**src/rtl/radar_pkg.sv**
```systemverilog
// Shared definitions for the distance display path: FSM encoding, digit count
// and 7-segment codes (active high, bit6=a .. bit0=g).
// Latency: n/a (package). Backpressure: n/a.
package radar_pkg;

  localparam int NUM_DIGITS = 4;
  localparam int BIN_W      = 11;
  localparam int BCD_W      = 4 * NUM_DIGITS;

  typedef enum logic [1:0] {
    IDLE = 2'd0,
    CONV = 2'd1,
    LOAD = 2'd2
  } disp_state_t;

  localparam logic [6:0] SEG_0     = 7'b1111110;
  localparam logic [6:0] SEG_1     = 7'b0110000;
  localparam logic [6:0] SEG_2     = 7'b1101101;
  localparam logic [6:0] SEG_3     = 7'b1111001;
  localparam logic [6:0] SEG_4     = 7'b0110011;
  localparam logic [6:0] SEG_5     = 7'b1011011;
  localparam logic [6:0] SEG_6     = 7'b1011111;
  localparam logic [6:0] SEG_7     = 7'b1110000;
  localparam logic [6:0] SEG_8     = 7'b1111111;
  localparam logic [6:0] SEG_9     = 7'b1111011;
  localparam logic [6:0] SEG_BLANK = 7'b0000000;

  // Non-decimal nibbles cannot come out of the converter; show them blank.
  function automatic logic [6:0] seg_encode(input logic [3:0] d);
    case (d)
      4'd0:    seg_encode = SEG_0;
      4'd1:    seg_encode = SEG_1;
      4'd2:    seg_encode = SEG_2;
      4'd3:    seg_encode = SEG_3;
      4'd4:    seg_encode = SEG_4;
      4'd5:    seg_encode = SEG_5;
      4'd6:    seg_encode = SEG_6;
      4'd7:    seg_encode = SEG_7;
      4'd8:    seg_encode = SEG_8;
      4'd9:    seg_encode = SEG_9;
      default: seg_encode = SEG_BLANK;
    endcase
  endfunction

endpackage

```
**src/rtl/bin2bcd_seq.sv**
```systemverilog
// Sequential double-dabble: 11-bit binary to four BCD nibbles, one bit per clk.
// Latency: start sampled at edge N, iterations on edges N+1..N+11, bcd valid after N+11.
// Backpressure: none; start is ignored while a conversion runs.
// Ports: clk, rst_n (async active-low), start/bin (request), done (final
// iteration happens on the coming edge), bcd (result, thousands in [15:12]).
module bin2bcd_seq
  import radar_pkg::*;
(
  input  logic             clk,
  input  logic             rst_n,
  input  logic             start,
  input  logic [BIN_W-1:0] bin,
  output logic             done,
  output logic [BCD_W-1:0] bcd
);

  localparam logic [3:0] LAST_ITER = 4'(BIN_W - 1);

  logic [BIN_W-1:0] bin_q;
  logic [BCD_W-1:0] bcd_q;
  logic [3:0]       iter_q;
  logic             run_q;
  logic [BCD_W-1:0] bcd_adj;

  // Add-3 correction on every nibble that would overflow past 9 after the shift.
  always_comb begin
    bcd_adj = bcd_q;
    for (int i = 0; i < NUM_DIGITS; i++) begin
      if (bcd_q[4*i +: 4] >= 4'd5) begin
        bcd_adj[4*i +: 4] = bcd_q[4*i +: 4] + 4'd3;
      end
    end
  end

  always_ff @(posedge clk or negedge rst_n) begin
    if (!rst_n) begin
      bin_q  <= '0;
      bcd_q  <= '0;
      iter_q <= '0;
      run_q  <= 1'b0;
    end else if (run_q) begin
      bcd_q <= {bcd_adj[BCD_W-2:0], bin_q[BIN_W-1]};
      bin_q <= {bin_q[BIN_W-2:0], 1'b0};
      if (iter_q == LAST_ITER) begin
        iter_q <= '0;
        run_q  <= 1'b0;
      end else begin
        iter_q <= iter_q + 4'd1;
      end
    end else if (start) begin
      bin_q  <= bin;
      bcd_q  <= '0;
      iter_q <= '0;
      run_q  <= 1'b1;
    end
  end

  assign done = run_q && (iter_q == LAST_ITER);
  assign bcd  = bcd_q;

endmodule

```
**src/rtl/dist_disp_mux.sv**
```systemverilog
// Distance-to-display: converts an 11-bit cm reading to BCD and scans 4 digits.
// Latency: digits update on the 12th edge after the dist_valid edge.
// Backpressure: none; dist_valid outside IDLE is dropped, busy flags the window.
// Ports: clk, rst_n (async active-low), dist_cm/dist_valid (reading),
// seg_out (a..g active high), dig_en (one-hot, bit0 = units), busy.
module dist_disp_mux
  import radar_pkg::*;
#(
  parameter int SCAN_DIV = 27000,
  parameter int BLANK_LZ = 1
) (
  input  logic             clk,
  input  logic             rst_n,
  input  logic [BIN_W-1:0] dist_cm,
  input  logic             dist_valid,
  output logic [6:0]       seg_out,
  output logic [3:0]       dig_en,
  output logic             busy
);

  localparam int SCW = (SCAN_DIV > 1) ? $clog2(SCAN_DIV) : 1;
  localparam logic [SCW-1:0] SCAN_LAST = SCW'(SCAN_DIV - 1);

  disp_state_t                    state;
  logic                           conv_start;
  logic                           conv_done;
  logic [BCD_W-1:0]               conv_bcd;
  logic [NUM_DIGITS-1:0][3:0]     digits_q;
  logic [SCW-1:0]                 scan_cnt;
  logic [1:0]                     dig_idx;
  logic [NUM_DIGITS-1:0]          lead_zero;
  logic                           all_zero_above;
  logic                           blank;

  assign conv_start = (state == IDLE) && dist_valid;

  bin2bcd_seq u_bin2bcd (
    .clk   (clk),
    .rst_n (rst_n),
    .start (conv_start),
    .bin   (dist_cm),
    .done  (conv_done),
    .bcd   (conv_bcd)
  );

  // busy trails the state by one edge: it rises on the edge after capture and
  // covers the LOAD cycle before dropping once the FSM has settled in IDLE.
  always_ff @(posedge clk or negedge rst_n) begin
    if (!rst_n) begin
      state    <= IDLE;
      busy     <= 1'b0;
      digits_q <= '0;
    end else begin
      busy <= (state != IDLE);
      case (state)
        IDLE: if (dist_valid) state <= CONV;
        CONV: if (conv_done) state <= LOAD;
        LOAD: begin
          digits_q <= conv_bcd;
          state    <= IDLE;
        end
        default: state <= IDLE;
      endcase
    end
  end

  // Free-running scan; display updates never touch its phase.
  always_ff @(posedge clk or negedge rst_n) begin
    if (!rst_n) begin
      scan_cnt <= '0;
      dig_idx  <= '0;
    end else if (scan_cnt == SCAN_LAST) begin
      scan_cnt <= '0;
      dig_idx  <= dig_idx + 2'd1;
    end else begin
      scan_cnt <= scan_cnt + SCW'(1);
    end
  end

  // lead_zero[i] is set when digit i and every digit above it are zero.
  always_comb begin
    dig_en          = '0;
    dig_en[dig_idx] = 1'b1;
    lead_zero       = '0;
    all_zero_above  = 1'b1;
    for (int i = NUM_DIGITS - 1; i >= 0; i--) begin
      all_zero_above = all_zero_above && (digits_q[i] == 4'd0);
      lead_zero[i]   = all_zero_above;
    end
    blank   = (BLANK_LZ != 0) && (dig_idx != 2'd0) && lead_zero[dig_idx];
    seg_out = blank ? SEG_BLANK : seg_encode(digits_q[dig_idx]);
  end

endmodule
```
**config.mk**
```make
export PLATFORM = asap7
export DESIGN_NAME = dist_disp_mux
export DESIGN_NICKNAME = d
export VERILOG_FILES = /design/src/rtl/radar_pkg.sv /design/src/rtl/bin2bcd_seq.sv /design/src/rtl/dist_disp_mux.sv
export SDC_FILE = /design/constraint.sdc
export NUM_CORES = 1
export LEC_CHECK = 0
export BUFFER_PORTS_ARGS = -buffer_cell BUFx2_ASAP7_75t_R
export CAP_MARGIN = 0
export CORE_MARGIN = 1
export CORE_UTILIZATION = 60
export CORNER = TC
export DETAILED_ROUTE_END_ITERATION = 16
export PLACE_DENSITY = 0.77
export SKIP_CTS_REPAIR_TIMING = 1
export SYNTH_ARGS = -nofsm -noshare
export SYNTH_HDL_FRONTEND = slang
export SYNTH_HIERARCHICAL = 1
export SYNTH_MINIMUM_KEEP_SIZE = 0
export SYNTH_SLANG_ARGS = --single-unit
```
**constraint.sdc**
```tcl
# times in ps, capacitances in fF
create_clock -name clk -period 392 [get_ports clk]
set_clock_uncertainty 10 [all_clocks]
set_input_delay 19.6 -clock clk [delete_from_list [all_inputs] [get_ports clk]]
set_output_delay 19.6 -clock clk [all_outputs]
set_load 3 [all_outputs]
```
== Yosys cells after proc, flatten, opt, wreduce, memory -nomap -nowiden ==
Memory sizes are Yosys's and may differ from the RTL's.
Cells that the tools add are included.
Storage, ports and cells
  flip-flop bits (word level): 68
  ROM bits: 112
  logic and storage cells: 73
  memories: 1
Memory list
  (no name shown): words 16, width 7, rd ports 1, clocked after memory_dff 0, wr ports 0, line radar_pkg.sv:30  | case (d)
Cells by class
  $add $sub $neg: 7
  order comparisons: 6
  equality and inequality tests: 6
  mux-type cells: 25
  reductions and logical operators: 16
Operators by type and width (count)
  16-bit two-way mux: 2
  4-bit two-way mux: 7
  11-bit two-way mux: 2
  4-bit by 3-bit >= comparator with 1-bit output, second input constant: 4
  4-bit zero test: 4
  15-bit by 1-bit adder with 15-bit output, second input constant: 1
  15-bit == test, second input constant: 1
  15-bit two-way mux: 1
  4-bit by 2-bit adder with 4-bit output, second input constant: 3
  4-bit binary-select mux with 2-bit select: 1
  1-bit logical AND: 7
  7-bit two-way mux: 1
  2-bit nonzero test: 3
  1-bit two-way mux: 5
  4-bit by 1-bit adder with 4-bit output, second input constant: 1
  4-bit == test, second input constant: 1
  2-bit two-way mux: 2
  2-bit != test, second input constant: 2
  2-bit one-hot mux with 2 select lines: 1
  3-bit by 2-bit adder with 3-bit output, second input constant: 1
  2-bit by 3-bit less-than comparator with 1-bit output, second input constant: 1
  3-bit two-way mux: 1
  2-bit by 1-bit adder with 2-bit output, second input constant: 1
  1-bit binary-select mux with 2-bit select: 1
  other kinds (6): 6

== Logic depth before layout (Yosys ltp) ==
Gate-level depths: netlist of the first run.
  depth in word-level cells: 8
  depth in mapped cells: 6

== Modules after synthesis ==
Netlist of the first run, hierarchy kept.
By module, submodules not included
  dist_disp_mux: instances 1, cells an instance 192, area each 29.218 um^2, sequential area each 13.647 um^2
  bin2bcd_seq: instances 1, cells an instance 182, area each 26.608 um^2, sequential area each 12.131 um^2

== Worst setup path before layout of the first run ==
OpenSTA, ideal clock, no wires.
  path kind: register -> register
  from: register scan_cnt[0]
  to: register scan_cnt[13]
  setup time: 18.8 ps
  arrival: 283.1 ps
  slack: 80.1 ps
  stages on the path, launching flop included: 6
  path buffers: 0
  period minus slack after synthesis: 311.9 ps
  path through: DFFASRHQNx1 OR5x1 OR3x1 OR4x1 XOR2x2 AND2x2
Between the ends
  longest elaborated chain between the ends: 2
RTL lines
  start: declaration: line dist_disp_mux.sv:29  | logic [SCW-1:0] scan_cnt;
  start signal: assignment: line dist_disp_mux.sv:76  | scan_cnt <= scan_cnt + SCW'(1);
  15-bit by 1-bit adder with 15-bit output or 15-bit == test (tied branches): line dist_disp_mux.sv:76, dist_disp_mux.sv:72
  15-bit two-way mux (*): line dist_disp_mux.sv:72  | end else if (scan_cnt == SCAN_LAST) begin
Mark *: on every way between the ends. The rest lies on a longest branch, timed or not.
A chain may end at the register's enable or synchronous reset.

== Worst setup path in the final report of the first run ==
  from: register dig_idx[0]
  to: output port seg_out[3]
Between the ends
  longest elaborated chain between the ends: 4
RTL lines
  start: declaration: line dist_disp_mux.sv:30  | logic [1:0] dig_idx;
  start signal: assignment: line dist_disp_mux.sv:74  | dig_idx <= dig_idx + 2'd1;
  4-bit binary-select mux with 2-bit select or 1-bit binary-select mux with 2-bit select (tied branches): line dist_disp_mux.sv:91, dist_disp_mux.sv:90
  4-bit two-way mux (implied by the code) or 1-bit two-way mux (tied branches): line dist_disp_mux.sv:91, dist_disp_mux.sv:90
  memory read 16 x 7 bit or 1-bit logical AND (tied branches)
  7-bit two-way mux (*): line dist_disp_mux.sv:91  | seg_out = blank ? SEG_BLANK : seg_encode(digits_q[dig_idx]);
  end: declaration: line dist_disp_mux.sv:16  | output logic [6:0] seg_out,
Mark *: on every way between the ends. The rest lies on a longest branch, timed or not. The select of a mux whose other input is x is not followed.

==> flow_summary_export.csv, run 1 <==
group,metric,value,unit
sta,rsz0062_at_grt,"no",
drt,dr_wl_m4,71,um
synth,synth.yosys.seq_area_share,46.17,%
synth,avgSynthCellArea,0.1493,um^2
clocking,cts.sinks,68,
finish,nets,506,
sta,fmax,2.651,GHz
grt,grtUsageTotal,8.329,%
drt,routed_wl,930,um
die,die-height,11.65,um
synth,yosysWarnings,33,
finish,area_delta_synth_final,17.42,%
sta,holdWs,4.869,ps
sta,finalSetupViolCount,0,
sta,period_share,96.22,%
synth,synth_top_cell_by_area,"DFFASRHQNx1",
synth,post-synth-top-count-cell,"DFFASRHQNx1",
die,start_util,61.46,%
power,ir_drop,4.927,mV
clocking,clock_path_buffers,2,
synth,synth.area.top_cells,"DFFASRHQNx1 (46%), AO21x1 (6.1%), OA211x2 (5.0%)",
die,ios,26,
setup_path,crit_slowest_cell,"DFFASRHQNx1",
finish,seq_area,25.78,um^2
flow_run,max_cap_violations,0,
clocking,cts_htree_levels,3,
drt,ant_nets,0,
drt,avgRoutedWirePerCell,1.640,um
die,row_count,35,
run_status,status,"finished clean",
drt,drt_iter0_drc,128,
place,dp_hpwl,630.3,um
synth,ys_ff_latch,68,
setup_path,cp-end-kind,"output pin",
die,dieArea,135.6,um^2
synth,synth.top_cell.area_share,46.17,%
grt,grt_first_pass_wirelength,1508,um
setup_path,worst_ep_arrival_time,348,ps
finish,layout-drive-gt1-share,33.80,%
drt,wl_m2,347,um
die,core,90.83,um^2
place,routabilityCongestion,0.5403,
die,dieWidth,11.65,um
finish,antenna_cells,0,
synth,yosysUniqueCellTypes,37,
place,placed_area,61.64,um^2
synth,synth_ff_type,"DFFASRHQNx1",
synth,synthCells,374,
synth,async_flop_share,100.0,%
grt,grt_pass1_vias,3363,
clocking,clockRootBuffer,"BUFx2",
power,power.leakage,48.34,nW
sta,hold_viol,0,
sta,tns,0,ps
setup_path,crit_fanout,14,
grt,grt_max_degree,36,
clocking,cts_tree,"done",
setup_path,critPathKind,"flip-flop to output pin",
sta,period_needed,377.2,ps
finish,multi_input_area,26.81,um^2
setup_path,reg2reg_depth,5,
power,finalPower,0.0007968,W
finish,fillCellCount,466,
drt,route.m3.wl,482,um
synth,synth_area,55.83,um^2
clocking,clk_pin_slew,42,ps
setup_path,max_stage_delay,72,ps
place,port_buffers,25,
finish,design_area,65.55,um^2
hold_path,hp-class,"primary input to async pin",
drt,avgViaCountPerCell,6.755,
drt,vias,3830,
synth,netlist_top_cells_count,"DFFASRHQNx1 (68), AO21x1 (39), INVx1 (28)",
clocking,numCtsBuffers,9,
setup_path,worstPathRequired,362,ps
sta,slew_viol_final,0,
clocking,insertion_delay,66,ps
setup_path,critical_path.cell_chain,"BUFx4f > AND2x2 > AO211x2 > NAND2x1 > OR3x1 > OA211x2 > BUFx2",
grt,gr-total-overflow,0,
drt,drc,0,
power,power.density,12160,nW/um^2
setup_path,cp-start-kind,"flip-flop",
sta,slew_headroom,50.98,%
drt,drt_first_pass_iters,4,
sta,worstMarginPinSlew,156.9,ps
[final cells by class]
type | instances | share of cell area, %
sequential | 68 | 39.32
tap | 70 | 3.114
multi-input combinational | 251 | 40.90
clock buffer | 9 | 1.001
clock inverter | 7 | 1.735
timing repair buffer | 59 | 6.828
tie | 68 | 4.537
inverter | 35 | 2.558
[registers in the layout, indices dropped and copies added (netlist names)]
signal            count
busy                  1
dig_idx               2
digits_q             16
scan_cnt             15
state                 2
u_bin2bcd/bcd        16
u_bin2bcd/bin_q      11
u_bin2bcd/iter_q      4
u_bin2bcd/run_q       1
[routing by layer]
layer  vias to the layer above  part of all wire [%]  global-route usage, %
M1                        1472                     -                      -
M2                        2126                    37                  20.19
M3                         203                    52                  16.59
M7                           -                     0                      0
M4                          29                   7.6                  2.040
M6                           0                     0                      0
M5                           0                   3.0                  2.081
[where the power goes]
part / leakage [nW] / internal [W] / switching [W]
registers: 11.2 / 0.000247 / 0.0000677
clock network: 1.50 / 0.0000344 / 0.0000867
logic: 35.6 / 0.000181 / 0.000180
total: 48.3 / 0.000462 / 0.000334
[metrics by stage]
step / worst slack (ps) / utilization [%] / cells
global route: 1.257 / 72.17 / 567
global placement: 73.18 / 67.87 / 523
CTS: -10.30 / 69.84 / 539
floorplan: 80.13 / - / 440
finish: 14.83 / 72.17 / 567
detailed placement: 67.27 / 67.87 / 523
[critical path: cells and delay by family, from the launching register on]
| family | cells | cell delay [ps] |
|---|---|---|
| and+or+nand+nor | 3 | 88 |
| DFF | 1 | 72 |
| AOI/OAI and AO/OA | 2 | 64 |
| buffers and inverters | 2 | 58 |
[final timing paths]
| check | start | endpoint | slack [ps] |
|---|---|---|---|
| worst max-delay path | dig_idx[0] | seg_out[3] | 15 |
| worst min-delay path | rst_n | u_bin2bcd/run_q | 5 |
| worst max register to register | scan_cnt[0] | scan_cnt[13] | 55 |
| worst min register to register | u_bin2bcd/bin_q[6] | u_bin2bcd/bin_q[7] | 39 |
| max in group asynchronous | rst_n | digits_q[7] | 314 |
| min in group clk | dist_valid | state[0] | 7 |
[cells by family after synthesis]
group	synth area share [%]
xor gates and xnor gates	3.447
other	0.1567
and+or+nand+nor	18.86
AOI/OAI and AO/OA	25.70
DFF	46.17
buffers and inverters	5.667
[cell usage in the layout, fill, tap and decap left out, types with 2 or more instances in the layout]
master	count
OR3x1	14
OA21x2	14
INVx2	8
BUFx2	62
TIEHIx1	68
INVx1	26
OA211x2	24
OAI22x1	7
AO21x1	38
INVx4	2
AOI21x1	17
NOR2x1	20
AND4x1	3
AO32x1	3
XNOR2x2	8
INVx3	2
AO211x2	4
DFFASRHQNx1	68
AND2x2	20
XOR2x2	4
BUFx3	4
AND3x1	12
AOI211x1	5
OAI21x1	11
NAND2x1	26
OR2x2	3
OR4x1	7
Power figures use the tool's default switching activity.
==> run 2, diff against run 1 <==
--- a/config.mk
+++ b/config.mk
@@ -8,10 +8,10 @@
 export BUFFER_PORTS_ARGS = -buffer_cell BUFx2_ASAP7_75t_R
 export CAP_MARGIN = 0
 export CORE_MARGIN = 1
-export CORE_UTILIZATION = 60
+export CORE_UTILIZATION = 52
 export CORNER = TC
 export DETAILED_ROUTE_END_ITERATION = 16
-export PLACE_DENSITY = 0.77
+export PLACE_DENSITY = 0.68
 export SKIP_CTS_REPAIR_TIMING = 1
 export SYNTH_ARGS = -nofsm -noshare
 export SYNTH_HDL_FRONTEND = slang
==> run 2 against run 1 <==
Effect of this change:
- final cell count up 1.1%
- hold slack improved by 5.4 ps
- global-route usage down 0.63 points
- fmax shrank 0.13%
- sequential share of layout area is 0.079 points higher
- cell area decreased by 0.20%
- via count is 1.1% higher
- first-iteration DRC count is 18% lower
- non-clock buffer count up 2
- register-to-register slack improved by 7 ps
- core utilization down 10 points
- largest power group unchanged
==> flow_summary_export.csv, run 2 (synthesis gave the netlist of run 1 again) <==
group,metric,value,unit
finish,fillCellCount,562,
clocking,insertion_delay,63,ps
sta,slew_viol_final,0,
setup_path,cpMostUsedCell,"OA211x2",
clocking,clockRootBuffer,"BUFx2",
die,core,105.8,um^2
drt,avgRoutedWirePerCell,1.644,um
power,power.switching,0.0003151,W
power,pwr-share-clk,15.3,%
grt,grt_first_pass_wirelength,1544,um
power,power.density,12200,nW/um^2
run_status,status,"finished clean",
hold_path,hp-class,"primary input to flip-flop",
power,sw_frac_of_total,39.48,%
sta,slew_headroom,55.17,%
drt,drc,0,
clocking,clock_path_buffers,2,
power,p_int,0.0004830,W
finish,fin_cells,573,
clocking,cts.sinks,68,
die,dieWidth,12.36,um
die,die-height,12.36,um
sta,period_needed,377.7,ps
setup_path,r2r_setup_slack,62,ps
sta,worstMarginPinSlew,143.4,ps
finish,utilization,61.82,%
sta,period_share,96.34,%
power,ir_drop,4.558,mV
clocking,numCtsBuffers,9,
finish,antenna_cells,0,
clocking,clk_pin_slew,32,ps
die,dieArea,152.8,um^2
finish,most-common-layout-cells,"DFFASRHQNx1 (68), TIEHIx1 (68), BUFx2 (65)",
setup_path,worst_ep_arrival_time,348,ps
setup_path,critPathKind,"flip-flop to output pin",
setup_path,critical_path.cell_chain,"BUFx4f > NAND2x1 > OA211x2 > AO21x1 > OR3x1 > OA211x2 > BUFx2",
place,port_buffers,25,
hold_path,holdPathStages,4,
sta,hold_viol,0,
setup_path,cp-start-kind,"flip-flop",
drt,vias,3871,
finish,multi_input_area,26.80,um^2
clocking,cts_htree_levels,3,
setup_path,cp-end-kind,"output pin",
grt,grt_pass1_vias,3372,
sta,fmax,2.648,GHz
power,power.leakage,48.38,nW
drt,drt_first_pass_iters,5,
finish,area_delta_synth_final,17.18,%
setup_path,reg2reg_depth,5,
power,power_frac_comb,45.2,%
hold_path,hp-start,"dist_valid",
grt,grtUsageTotal,7.697,%
grt,gr-total-overflow,0,
finish,seq_area,25.78,um^2
place,placed_area,61.82,um^2
finish,design_area,65.42,um^2
setup_path,crit_slowest_cell,"DFFASRHQNx1",
setup_path,worstPathRequired,362,ps
setup_path,rr_endpoint,"scan_cnt[13]",
sta,finalSetupViolCount,0,
drt,avgViaCountPerCell,6.756,
die,start_util,52.76,%
grt,grt_max_degree,37,
setup_path,crit_fanout,14,
drt,routed_wl,942,um
sta,tns,0,ps
place,routabilityCongestion,0.5184,
finish,nets,508,
sta,holdWs,10.30,ps
clocking,cts_tree,"done",
power,pwr-share-seq,39.4,%
sta,rsz0062_at_grt,"no",
finish,layout-drive-gt1-share,33.60,%
place,dp_cells,529,
place,dp_hpwl,639.6,um
drt,drt_iter0_drc,105,
flow_run,max_cap_violations,0,
drt,ant_nets,0,
hold_path,min_to,"state[0]",
setup_path,r2r_start,"scan_cnt[0]",
die,row_count,38,
die,ios,26,
setup_path,max_stage_delay,69,ps
run 2: cell count changes in the layout (fill, tap and decap cells not counted), sizes merged:
cell,before,now
BUF,68,74
INV,40,36
CKINVDC,2,0
run 2: critical path: cells and delay by family (launching register included):
kind	cells	cell delay [ps]
simple gates	2	43
compound gates	3	112
flops	1	69
buf+inv	2	57
run 2: worst max-delay path by stage:
stage / startpoint / endpoint / slack [ps] / cells past startpoint
floorplan: scan_cnt[0] / scan_cnt[13] / 80 / 5
global route: dig_idx[0] / seg_out[3] / 1 / 7
global placement: scan_cnt[0] / scan_cnt[13] / 73 / 5
finish: dig_idx[0] / seg_out[3] / 14 / 7
CTS: dig_idx[0] / seg_out[3] / -3 / 6
detailed placement: scan_cnt[0] / scan_cnt[13] / 69 / 5
run 2: power by group through the flow:
stage          clock network, W  registers, W  logic, W
3_5_place_dp                  0      0.000320  0.000355
5_1_grt                0.000131      0.000319  0.000380
3_3_place_gp                  0      0.000319  0.000352
2_1_floorplan                 0      0.000307  0.000332
6_report               0.000122      0.000315  0.000361
4_1_cts                0.000124      0.000314  0.000356
run 2: layout make-up:
type                    instances  area share, %
clock buffers                  13          1.961
clock inverters                 1         0.1114
inverters                      35          2.563
multi-input cells             251          40.96
flip-flops and latches         68          39.40
well taps                      76          3.388
tie cells                      68          4.546
repair buffers                 61          7.065
run 2: layer usage:
metal	GRT usage (%)	vias to the layer above	wire length (um)
M7	0	-	0
M6	0	0	0
M5	1.932	0	24
M4	2.368	23	66
M3	15.04	147	469
M2	18.58	2227	382
M1	-	1474	-
run 2: through the flow:
step / setup slack, ps / power [W]
after floorplan: 80.13 / 0.0006382
after global placement: 73.02 / 0.0006713
after detailed placement: 69.30 / 0.0006752
after CTS: -3.279 / 0.0007947
after global routing: 1.348 / 0.0008307
final: 14.35 / 0.0007982
==> run 3, diff against run 2 <==
--- a/config.mk
+++ b/config.mk
@@ -8,10 +8,10 @@
 export BUFFER_PORTS_ARGS = -buffer_cell BUFx2_ASAP7_75t_R
 export CAP_MARGIN = 0
 export CORE_MARGIN = 1
-export CORE_UTILIZATION = 52
+export CORE_UTILIZATION = 40
 export CORNER = TC
 export DETAILED_ROUTE_END_ITERATION = 16
-export PLACE_DENSITY = 0.68
+export PLACE_DENSITY = 0.54
 export SKIP_CTS_REPAIR_TIMING = 1
 export SYNTH_ARGS = -nofsm -noshare
 export SYNTH_HDL_FRONTEND = slang
==> run 3 against run 2 <==
Effect of this change:
- critical path depth did not move
- first-iteration DRC count fell by 21%
- die area increased by 25%
- final cell count rose by 1.9%
- non-clock buffer count is 1 lower
- global-route usage shrank 1.5 points
- clock power up 16%
==> flow_summary_export.csv, run 3 (synthesis gave the netlist of run 1 again) <==
group,metric,value,unit
place,placed_area,62.11,um^2
clocking,clk_pin_slew,24,ps
sta,finalSetupViolCount,0,
setup_path,crit_path_start,"dig_idx[0]",
setup_path,cpMostUsedCell,"OA211x2",
grt,gr-total-overflow,0,
clocking,clock_path_buffers,2,
die,core,136.7,um^2
sta,setup_slack,13.11,ps
sta,tns,0,ps
finish,nets,507,
setup_path,r2r_setup_slack,61,ps
setup_path,critPathBufInv,2,
setup_path,crit_slowest_cell,"DFFASRHQNx1",
die,row_count,43,
setup_path,r2r_start,"scan_cnt[0]",
hold_path,hp-class,"primary input to async pin",
grt,grt_max_degree,39,
sta,worstMarginPinSlew,171.2,ps
setup_path,cp-end-kind,"output pin",
clocking,cts_htree_levels,3,
drt,avgViaCountPerCell,6.488,
drt,drc,0,
place,dp_hpwl,655.6,um
finish,area_delta_synth_final,18.10,%
sta,hold_viol,0,
place,routabilityCongestion,0.5382,
setup_path,critPathKind,"flip-flop to output pin",
setup_path,worstPathRequired,362,ps
finish,fillCellCount,753,
clocking,cts.sinks,68,
flow_run,max_cap_violations,0,
die,start_util,40.85,%
drt,ant_nets,0,
finish,antenna_cells,0,
power,ir_drop,3.800,mV
sta,period_needed,378.9,ps
clocking,cts_tree,"done",
setup_path,max_stage_delay,65,ps
clocking,numCtsBuffers,9,
setup_path,worst_ep_arrival_time,349,ps
grt,grt_first_pass_wirelength,1553,um
sta,slew_headroom,46.50,%
finish,most-common-layout-cells,"DFFASRHQNx1 (68), TIEHIx1 (68), BUFx2 (54)",
drt,routed_wl,979,um
sta,period_share,96.66,%
finish,layout-drive-gt1-share,33.73,%
setup_path,reg2reg_depth,5,
sta,slew_viol_final,0,
place,pre_cts_slack,67.98,ps
grt,grtUsageTotal,6.226,%
run_status,status,"finished clean",
drt,drt_first_pass_iters,3,
power,power.leakage,48.66,nW
die,dieArea,190.8,um^2
setup_path,rr_endpoint,"scan_cnt[13]",
clocking,clockRootBuffer,"BUFx4",
drt,drt_iter0_drc,83,
die,die-height,13.81,um
drt,avgRoutedWirePerCell,1.676,um
place,port_buffers,25,
power,power.density,12400,nW/um^2
sta,fmax,2.639,GHz
die,ios,26,
setup_path,cp-start-kind,"flip-flop",
grt,grt_pass1_vias,3301,
finish,design_area,65.93,um^2
sta,rsz0062_at_grt,"no",
setup_path,critical_path.cell_chain,"BUFx3 > NAND2x1 > OA211x2 > AO21x1 > OR3x1 > OA211x2 > BUFx2",
clocking,insertion_delay,64,ps
setup_path,crit_family,"compound AO/OA/AOI/OAI gates",
die,dieWidth,13.81,um
drt,vias,3789,
setup_path,crit_fanout,14,
==> run 3: cell types whose count changed in the layout (fill, tap and decap cells not counted), sizes merged <==
cell	delta
BUF	-4
INV	+5
==> run 3: layer usage <==
metal	GRT usage [%]	share of wire, %	routed length [um]
M5	2.646	3.4	33
M2	15.06	44	426
M7	0	0	0
M4	1.629	5.0	49
M6	0	0	0
M3	11.42	48	470
==> run 3: where the power goes <==
part	leakage, nW	internal, W	switching (W)
logic	35.4	0.000181	0.000179
clock network	2.03	0.0000584	0.0000830
registers	11.2	0.000249	0.0000675
==> run 3: how the worst max path moves through the flow <==
stage | end | slack (ps) | depth (start not counted)
5_1_grt | seg_out[3] | 0.4 | 7
3_5_place_dp | seg_out[3] | 68 | 6
2_1_floorplan | scan_cnt[13] | 80 | 5
4_1_cts | seg_out[3] | -5 | 6
6_report | seg_out[3] | 13 | 7
3_3_place_gp | scan_cnt[13] | 72 | 5
==> run 3: layout make-up <==
type | instances | area, um^2 | area share, %
Multi-Input combinational cell | 251 | 26.80 | 40.65
Sequential cell | 68 | 25.78 | 39.10
Timing Repair Buffer | 60 | 4.520 | 6.855
Tie cell | 68 | 2.974 | 4.511
Tap cell | 86 | 2.508 | 3.804
Inverter | 35 | 1.677 | 2.543
Clock buffer | 10 | 1.094 | 1.659
Clock inverter | 6 | 0.5832 | 0.8846
==> run 3: worst reg2reg max path, stage delays in order (launching register included) <==
cell and delay [ps]:
DFFASRHQNx1 79, OR5x1 70, OR3x1 43, OR4x1 52
XOR2x2 40, AND2x2 19
==> run 3: metrics by stage <==
step | total power, W | std cells | utilization [%] | hold WS [ps]
floorplan | 0.0006382 | 440 | - | -11.56
global placement | 0.0006733 | 539 | 45.44 | 45.17
detailed placement | 0.0006755 | 539 | 45.44 | 45.53
CTS | 0.0008170 | 555 | 46.67 | -28.62
global route | 0.0008512 | 584 | 48.24 | 2.201
finish | 0.0008174 | 584 | 48.24 | 4.226
